`src/rtl/lagd_pkg.sv`:
```
// Shared definitions for the LAGD island controller: regbus types, register map,
// control/status field positions and the controller FSM encoding.
package lagd_pkg;

    typedef struct packed {
        logic [31:0] addr;
        logic        write;
        logic [31:0] wdata;
        logic [3:0]  wstrb;
        logic        valid;
    } lagd_reg_req_t;

    typedef struct packed {
        logic [31:0] rdata;
        logic        error;
        logic        ready;
    } lagd_reg_rsp_t;

    // Byte offsets within the island window; only addr[4:2] is decoded.
    localparam logic [4:0] CtrlOffset     = 5'h00;
    localparam logic [4:0] StatusOffset   = 5'h04;
    localparam logic [4:0] NumIterOffset  = 5'h08;
    localparam logic [4:0] TimeoutOffset  = 5'h0C;
    localparam logic [4:0] CycleCntOffset = 5'h10;
    localparam logic [4:0] IdOffset       = 5'h14;

    localparam int unsigned CtrlStartBit  = 0;
    localparam int unsigned CtrlAbortBit  = 1;
    localparam int unsigned CtrlIrqEnBit  = 2;

    localparam int unsigned StatusBusyBit    = 0;
    localparam int unsigned StatusDoneBit    = 1;
    localparam int unsigned StatusTimeoutBit = 2;
    localparam int unsigned StatusAbortedBit = 3;

    localparam int unsigned IslandIdDefault = 0;

    typedef enum logic [1:0] {
        StIdle = 2'd0,
        StReq  = 2'd1,
        StRun  = 2'd2
    } lagd_state_e;

endpackage

```
`src/rtl/lagd_island_ctrl.sv`:
```
// Per-island job controller: regbus register file plus IDLE/REQ/RUN launch FSM.
// Define LAGD_ISLAND_CTRL_TIMEOUT_EN to build the RUN-phase cycle timeout.
module lagd_island_ctrl
    import lagd_pkg::*;
#(
    parameter type         reg_req_t = lagd_pkg::lagd_reg_req_t,
    parameter type         reg_rsp_t = lagd_pkg::lagd_reg_rsp_t,
    parameter int unsigned IslandId  = IslandIdDefault
) (
    input  logic        clk_i,
    input  logic        rst_ni,
    input  reg_req_t    reg_req_i,
    output reg_rsp_t    reg_rsp_o,
    output logic        core_start_valid_o,
    input  logic        core_start_ready_i,
    output logic [31:0] core_num_iter_o,
    output logic        core_abort_o,
    input  logic        core_done_i,
    output logic        irq_o
);

    lagd_state_e state_q, state_d;
    logic        irq_en_q, irq_en_d;
    logic        done_q, done_d;
    logic        timeout_q, timeout_d;
    logic        aborted_q, aborted_d;
    logic [31:0] num_iter_q, num_iter_d;
    logic [31:0] cycle_cnt_q, cycle_cnt_d;
    logic        abort_q, abort_d;
    logic        irq_q, irq_d;
`ifdef LAGD_ISLAND_CTRL_TIMEOUT_EN
    logic [31:0] timeout_cyc_q, timeout_cyc_d;
    logic        timeout_hit;
`endif

    logic        busy;
    logic [4:0]  reg_off;
    logic        start_wr, abort_wr;
    logic [31:0] rsp_rdata;
    logic        rsp_error;

    assign busy    = (state_q != StIdle);
    assign reg_off = {reg_req_i.addr[4:2], 2'b00};

    // Upper/lower address bits and byte strobes are deliberately not decoded.
    logic unused_bits;
    assign unused_bits = ^{reg_req_i.addr[31:5], reg_req_i.addr[1:0], reg_req_i.wstrb};

`ifdef LAGD_ISLAND_CTRL_TIMEOUT_EN
    assign timeout_hit = (timeout_cyc_q != 32'd0) && ((cycle_cnt_q + 32'd1) == timeout_cyc_q);
`endif

    always_comb begin
        // NOTE: every signal driven here gets a default first so no path can infer a latch.
        state_d     = state_q;
        irq_en_d    = irq_en_q;
        done_d      = done_q;
        timeout_d   = timeout_q;
        aborted_d   = aborted_q;
        num_iter_d  = num_iter_q;
        cycle_cnt_d = cycle_cnt_q;
        abort_d     = 1'b0;
        start_wr    = 1'b0;
        abort_wr    = 1'b0;
        rsp_rdata   = 32'd0;
        rsp_error   = 1'b0;
`ifdef LAGD_ISLAND_CTRL_TIMEOUT_EN
        timeout_cyc_d = timeout_cyc_q;
`endif

        if (reg_req_i.valid) begin
            case (reg_off)
                CtrlOffset: begin
                    rsp_rdata[CtrlIrqEnBit] = irq_en_q;
                    if (reg_req_i.write) begin
                        irq_en_d = reg_req_i.wdata[CtrlIrqEnBit];
                        start_wr = reg_req_i.wdata[CtrlStartBit];
                        abort_wr = reg_req_i.wdata[CtrlAbortBit];
                    end
                end
                StatusOffset: begin
                    rsp_rdata[StatusBusyBit]    = busy;
                    rsp_rdata[StatusDoneBit]    = done_q;
                    rsp_rdata[StatusTimeoutBit] = timeout_q;
                    rsp_rdata[StatusAbortedBit] = aborted_q;
                    if (reg_req_i.write) begin
                        if (reg_req_i.wdata[StatusDoneBit])    done_d    = 1'b0;
                        if (reg_req_i.wdata[StatusTimeoutBit]) timeout_d = 1'b0;
                        if (reg_req_i.wdata[StatusAbortedBit]) aborted_d = 1'b0;
                    end
                end
                NumIterOffset: begin
                    rsp_rdata = num_iter_q;
                    if (reg_req_i.write) begin
                        // The core samples NUM_ITER for the whole job, so it is frozen while busy.
                        if (busy) rsp_error  = 1'b1;
                        else      num_iter_d = reg_req_i.wdata;
                    end
                end
                TimeoutOffset: begin
`ifdef LAGD_ISLAND_CTRL_TIMEOUT_EN
                    rsp_rdata = timeout_cyc_q;
                    if (reg_req_i.write) timeout_cyc_d = reg_req_i.wdata;
`endif
                end
                CycleCntOffset: begin
                    rsp_rdata = cycle_cnt_q;
                    if (reg_req_i.write) rsp_error = 1'b1;
                end
                IdOffset: begin
                    rsp_rdata = 32'(IslandId);
                    if (reg_req_i.write) rsp_error = 1'b1;
                end
                default: rsp_error = 1'b1;
            endcase
        end

        // FSM transitions override the register-side updates above.
        case (state_q)
            StIdle: begin
                if (start_wr) begin
                    state_d     = StReq;
                    done_d      = 1'b0;
                    timeout_d   = 1'b0;
                    aborted_d   = 1'b0;
                    cycle_cnt_d = 32'd0;
                end
            end
            StReq: begin
                if (abort_wr) begin
                    abort_d   = 1'b1;
                    aborted_d = 1'b1;
                    state_d   = StIdle;
                end else if (core_start_ready_i) begin
                    state_d = StRun;
                end
            end
            StRun: begin
                if (cycle_cnt_q != 32'hFFFF_FFFF) cycle_cnt_d = cycle_cnt_q + 32'd1;
                // Completion outranks both a software abort and a timeout in the same cycle.
                if (core_done_i) begin
                    done_d  = 1'b1;
                    state_d = StIdle;
                end else if (abort_wr) begin
                    abort_d   = 1'b1;
                    aborted_d = 1'b1;
                    state_d   = StIdle;
                end
`ifdef LAGD_ISLAND_CTRL_TIMEOUT_EN
                else if (timeout_hit) begin
                    abort_d   = 1'b1;
                    timeout_d = 1'b1;
                    state_d   = StIdle;
                end
`endif
            end
            default: state_d = StIdle;
        endcase

        irq_d = irq_en_q & (done_q | timeout_q | aborted_q);
    end

    // NOTE: state registers use non-blocking assignments so every flop samples pre-edge values.
    always_ff @(posedge clk_i or negedge rst_ni) begin
        if (!rst_ni) begin
            state_q     <= StIdle;
            irq_en_q    <= 1'b0;
            done_q      <= 1'b0;
            timeout_q   <= 1'b0;
            aborted_q   <= 1'b0;
            num_iter_q  <= 32'd0;
            cycle_cnt_q <= 32'd0;
            abort_q     <= 1'b0;
            irq_q       <= 1'b0;
`ifdef LAGD_ISLAND_CTRL_TIMEOUT_EN
            timeout_cyc_q <= 32'd0;
`endif
        end else begin
            state_q     <= state_d;
            irq_en_q    <= irq_en_d;
            done_q      <= done_d;
            timeout_q   <= timeout_d;
            aborted_q   <= aborted_d;
            num_iter_q  <= num_iter_d;
            cycle_cnt_q <= cycle_cnt_d;
            abort_q     <= abort_d;
            irq_q       <= irq_d;
`ifdef LAGD_ISLAND_CTRL_TIMEOUT_EN
            timeout_cyc_q <= timeout_cyc_d;
`endif
        end
    end

    always_comb begin
        reg_rsp_o       = '0;
        reg_rsp_o.rdata = rsp_rdata;
        reg_rsp_o.error = rsp_error;
        reg_rsp_o.ready = 1'b1;
    end

    assign core_start_valid_o = (state_q == StReq);
    assign core_num_iter_o    = num_iter_q;
    assign core_abort_o       = abort_q;
    assign irq_o              = irq_q;

endmodule

```
`config.mk`:
```
export PLATFORM = ihp-sg13g2
export DESIGN_NAME = lagd_island_ctrl
export DESIGN_NICKNAME = d
export VERILOG_FILES = /design/src/rtl/lagd_pkg.sv /design/src/rtl/lagd_island_ctrl.sv
export SDC_FILE = /design/constraint.sdc
export NUM_CORES = 1
export LEC_CHECK = 0
export CAP_MARGIN = 20
export CORE_MARGIN = 30
export CORE_UTILIZATION = 30
export DETAILED_ROUTE_END_ITERATION = 6
export DONT_BUFFER_PORTS = 1
export PLACE_DENSITY_LB_ADDON = 0.15
export SLEW_MARGIN = 20
export SYNTH_ARGS = -nofsm -noshare
export SYNTH_HDL_FRONTEND = slang
export SYNTH_SLANG_ARGS = --single-unit
```
`constraint.sdc`:
```
create_clock -name clk_i -period 1.2 [get_ports clk_i]
set_input_delay 0.18 -clock clk_i [delete_from_list [all_inputs] [get_ports clk_i]]
set_output_delay 0.18 -clock clk_i [all_outputs]
set_load 0.1 [all_outputs]
```
==> results.md <==
* Crit path capture type: flop
* Final WS setup at -0.113 ns
* Fmax at 0.762 GHz
* First-pass GRT wire length at 30,800 um
* Cell Rows at 42
* WP data required at 1.37 ns
* Seq/Total Area, Yosys at 46.4%
* WP data arrival at 1.48 ns
* Pleak at 979 nW
* Grt ovf at 0
* Commonest cells after routing, fill and taps aside: buf_1, dfrbpq_1, buf_2
* H-tree Lvls at 4
* Mapped Avg Cell Area at 17.0 sq um
* Die height at 219 um
* Die ar. at 48,100 sq um
* Failing checks: negative hold slack, max-fanout violations, negative setup slack
* Total Wirelength at 20,400 um
* DRT iter0 DRCs at 162
* Min Hold Slack at -0.00759 ns
* Clock transition at path regs at 0.03 ns
* Final setup violation count at 25
* Initial Util at 30.2%
* Cells after synthesis at 447
* Final ANT Viol Nets at 0
* Synth Cell Area at 7610 sq um
* Port Buffers at 0
* Worst setup SP type: flop
* Total chip power at 9.69 mW
* Status: finished with violations
* Sw Ratio at 28.9%
* Well-Tap Cells at 0
* DR WL/cell at 30.7 um
* Final number of hold-violating endpoints at 7
* Maxcap violations at 0
* Yosys warns at 1
* CTS tree: built
* Reg power frac at 43.7%
* Critical path's top delay family: simple AND/OR/NAND/NOR gates
* Int Pwr at 6.89 mW
* DRC viols at 0
* Final core occ at 44.6%
* Critical path class: reg2reg
* Dpl hpwl at 15,800 um
* Clock power frac at 30.7%
* Area delta synth->final at 47.8%
* Worst-Skew Late Latency at 0.30 ns
* Die width at 219 um
* ANT cells at 0
* Vias in the first global route at 4,233
* Place WS at -0.195 ns
* Pre-antenna DRT Iters at 4
* Worst hold path type: in2async
* Fin. max-slew vios at 0
* Fraction of layout cells with a size suffix above 1 at 29.9%
* Net Count, Synth at 521
* Worst Tran Pin Value at 0.431 ns
* Max-fanout violation count at 1
* Clk buf depth at 2
* Crit path buf inv count at 2
* Inserted Clock Buffers at 17
* Root Driver: buf_8
* Tmin final at 1.31 ns
* PD cells at 861 nW/um^2
* Most common cell after layout, fill and taps aside: buf_1
* GP Congestion at 0.526
* Clock Sinks at 72
* Worst-path cell chain: nand4_1 -> buf_4 -> nor4_2 -> and4_2 -> nor2_2 -> buf_8 -> o21ai_1
* Max incr delay on CP at 0.25 ns
* Core region area at 25,200 sq um
* Pin count of the biggest net entering global routing at 73
* Synth cell types at 36
* CP Max Fanout at 8
* Most common flop cell mapped by yosys: dfrbpq_1
* Clk_skew at 0.00383 ns
* Initial antenna violation count at 0
* Via-to-Cell Ratio at 6.04
* Comb power frac at 25.6%
* Slowest cell on crit path: and4_2
* Nets at 727
* Via count at 4,025
* P_sw at 2.80 mW
* Worst R2R Setup Slack at -0.11 ns
* I/O pins at 143
* IR Drop Worst-Case VDD at 23,000 uV
* Setup repair after global routing missed its margin: true
* Slew HR at 82.8%
* Gr usage total at 5.77%
* Final Cycle Share at 109%
* Flops & latches, synth at 72
## cell type report
cell class / count / area (sq um)
fillers: 1497 / 14000
multi-input cells: 315 / 3690
flip-flops and latches: 72 / 3550
repair buffers: 230 / 3070
clock buffers: 24 / 800
inverters: 16 / 90.7
clock inverters: 8 / 43.5
tie cells: 1 / 7.26
## metrics by stage
stage / area, sq um / hold WS (ns) / setup TNS [ns] / cells
after floorplan: 7830 / 0.267 / -0.904 / 447
after global placement: 9580 / 0.288 / -3.34 / 588
after detailed placement: 9580 / 0.288 / -3.59 / 588
after CTS: 11100 / 0.00208 / -1.48 / 658
after global routing: 11200 / 0.00689 / -4.34 / 666
final: 11200 / -0.00759 / -1.36 / 666
## flip-flops by register name (all words and copies together) (netlist names)
| signal | cells |
|---|---|
| irq_o | 1 |
| done_q | 1 |
| irq_en_q | 1 |
| core_num_iter_o | 32 |
| aborted_q | 1 |
| state_q | 2 |
| cycle_cnt_q | 32 |
| timeout_q | 1 |
| core_abort_o | 1 |
## path summary, 6_finish.rpt
| check | start | end | cells past startpoint |
|---|---|---|---|
| max reg2reg | cycle_cnt_q[7] | cycle_cnt_q[24] | 7 |
| min reg2reg | timeout_q | timeout_q | 1 |
| min in group clk_i | core_start_ready_i | state_q[0] | 2 |
| max | cycle_cnt_q[7] | cycle_cnt_q[24] | 7 |
| min | rst_ni | core_num_iter_o[8] | 0 |
| max in group asynchronous | rst_ni | core_num_iter_o[1] | 0 |
## cell usage after synthesis, types with 16 or more instances
cell type,number,area (sq um)
nor2b_1,35,318
nand3_1,23,209
o21ai_1,27,245
a22oi_1,42,456
nand4_1,17,185
a21oi_1,17,154
buf_1,19,138
nand2_1,16,116
nor2_1,21,152
mux2_1,41,744
inv_1,16,87.1
dfrbpq_1,72,3530
## timing repair
action                                 4_1_cts  5_1_grt
setup endpoints to repair                   36       48
endpoints found under the hold margin       32        1
setup buffers                                8        9
gates resized for setup                     22       17
pin swaps                                   26       20
hold buffers                                31        1
## power by group through the flow
stage               clock network [mW]  registers, mW  logic, mW
detailed placement                   0           4.24       2.38
CTS                               3.04           4.23       2.49
floorplan                            0           5.16      0.872
finish                            2.97           4.23       2.48
global placement                     0           4.23       2.36
global route                      3.16           4.28       2.64
## metal layers
layer	share of wire (%)	global-route usage [%]	vias up	wire, um
Metal2	54	14.0	1837	11000
Metal3	45	9.54	79	9180
Metal4	0.91	0	14	186
Metal5	0.26	0	-	53
Metal1	-	-	2095	-
## cell families (layout without fill, tap and decap cells)
| kind of cell | Yosys count | after routing | share of synthesized area [%] |
|---|---|---|---|
| compound gates | 93 | 93 | 12.4 |
| flops | 72 | 72 | 46.4 |
| xor+xnor | 4 | 4 | 0.763 |
| other cells | 1 | 1 | 0.0954 |
| simple gates | 177 | 177 | 22.9 |
| mux | 41 | 41 | 9.78 |
| buf+inv | 59 | 278 | 7.73 |
No activity file was read; power rests on OpenSTA's default activity.
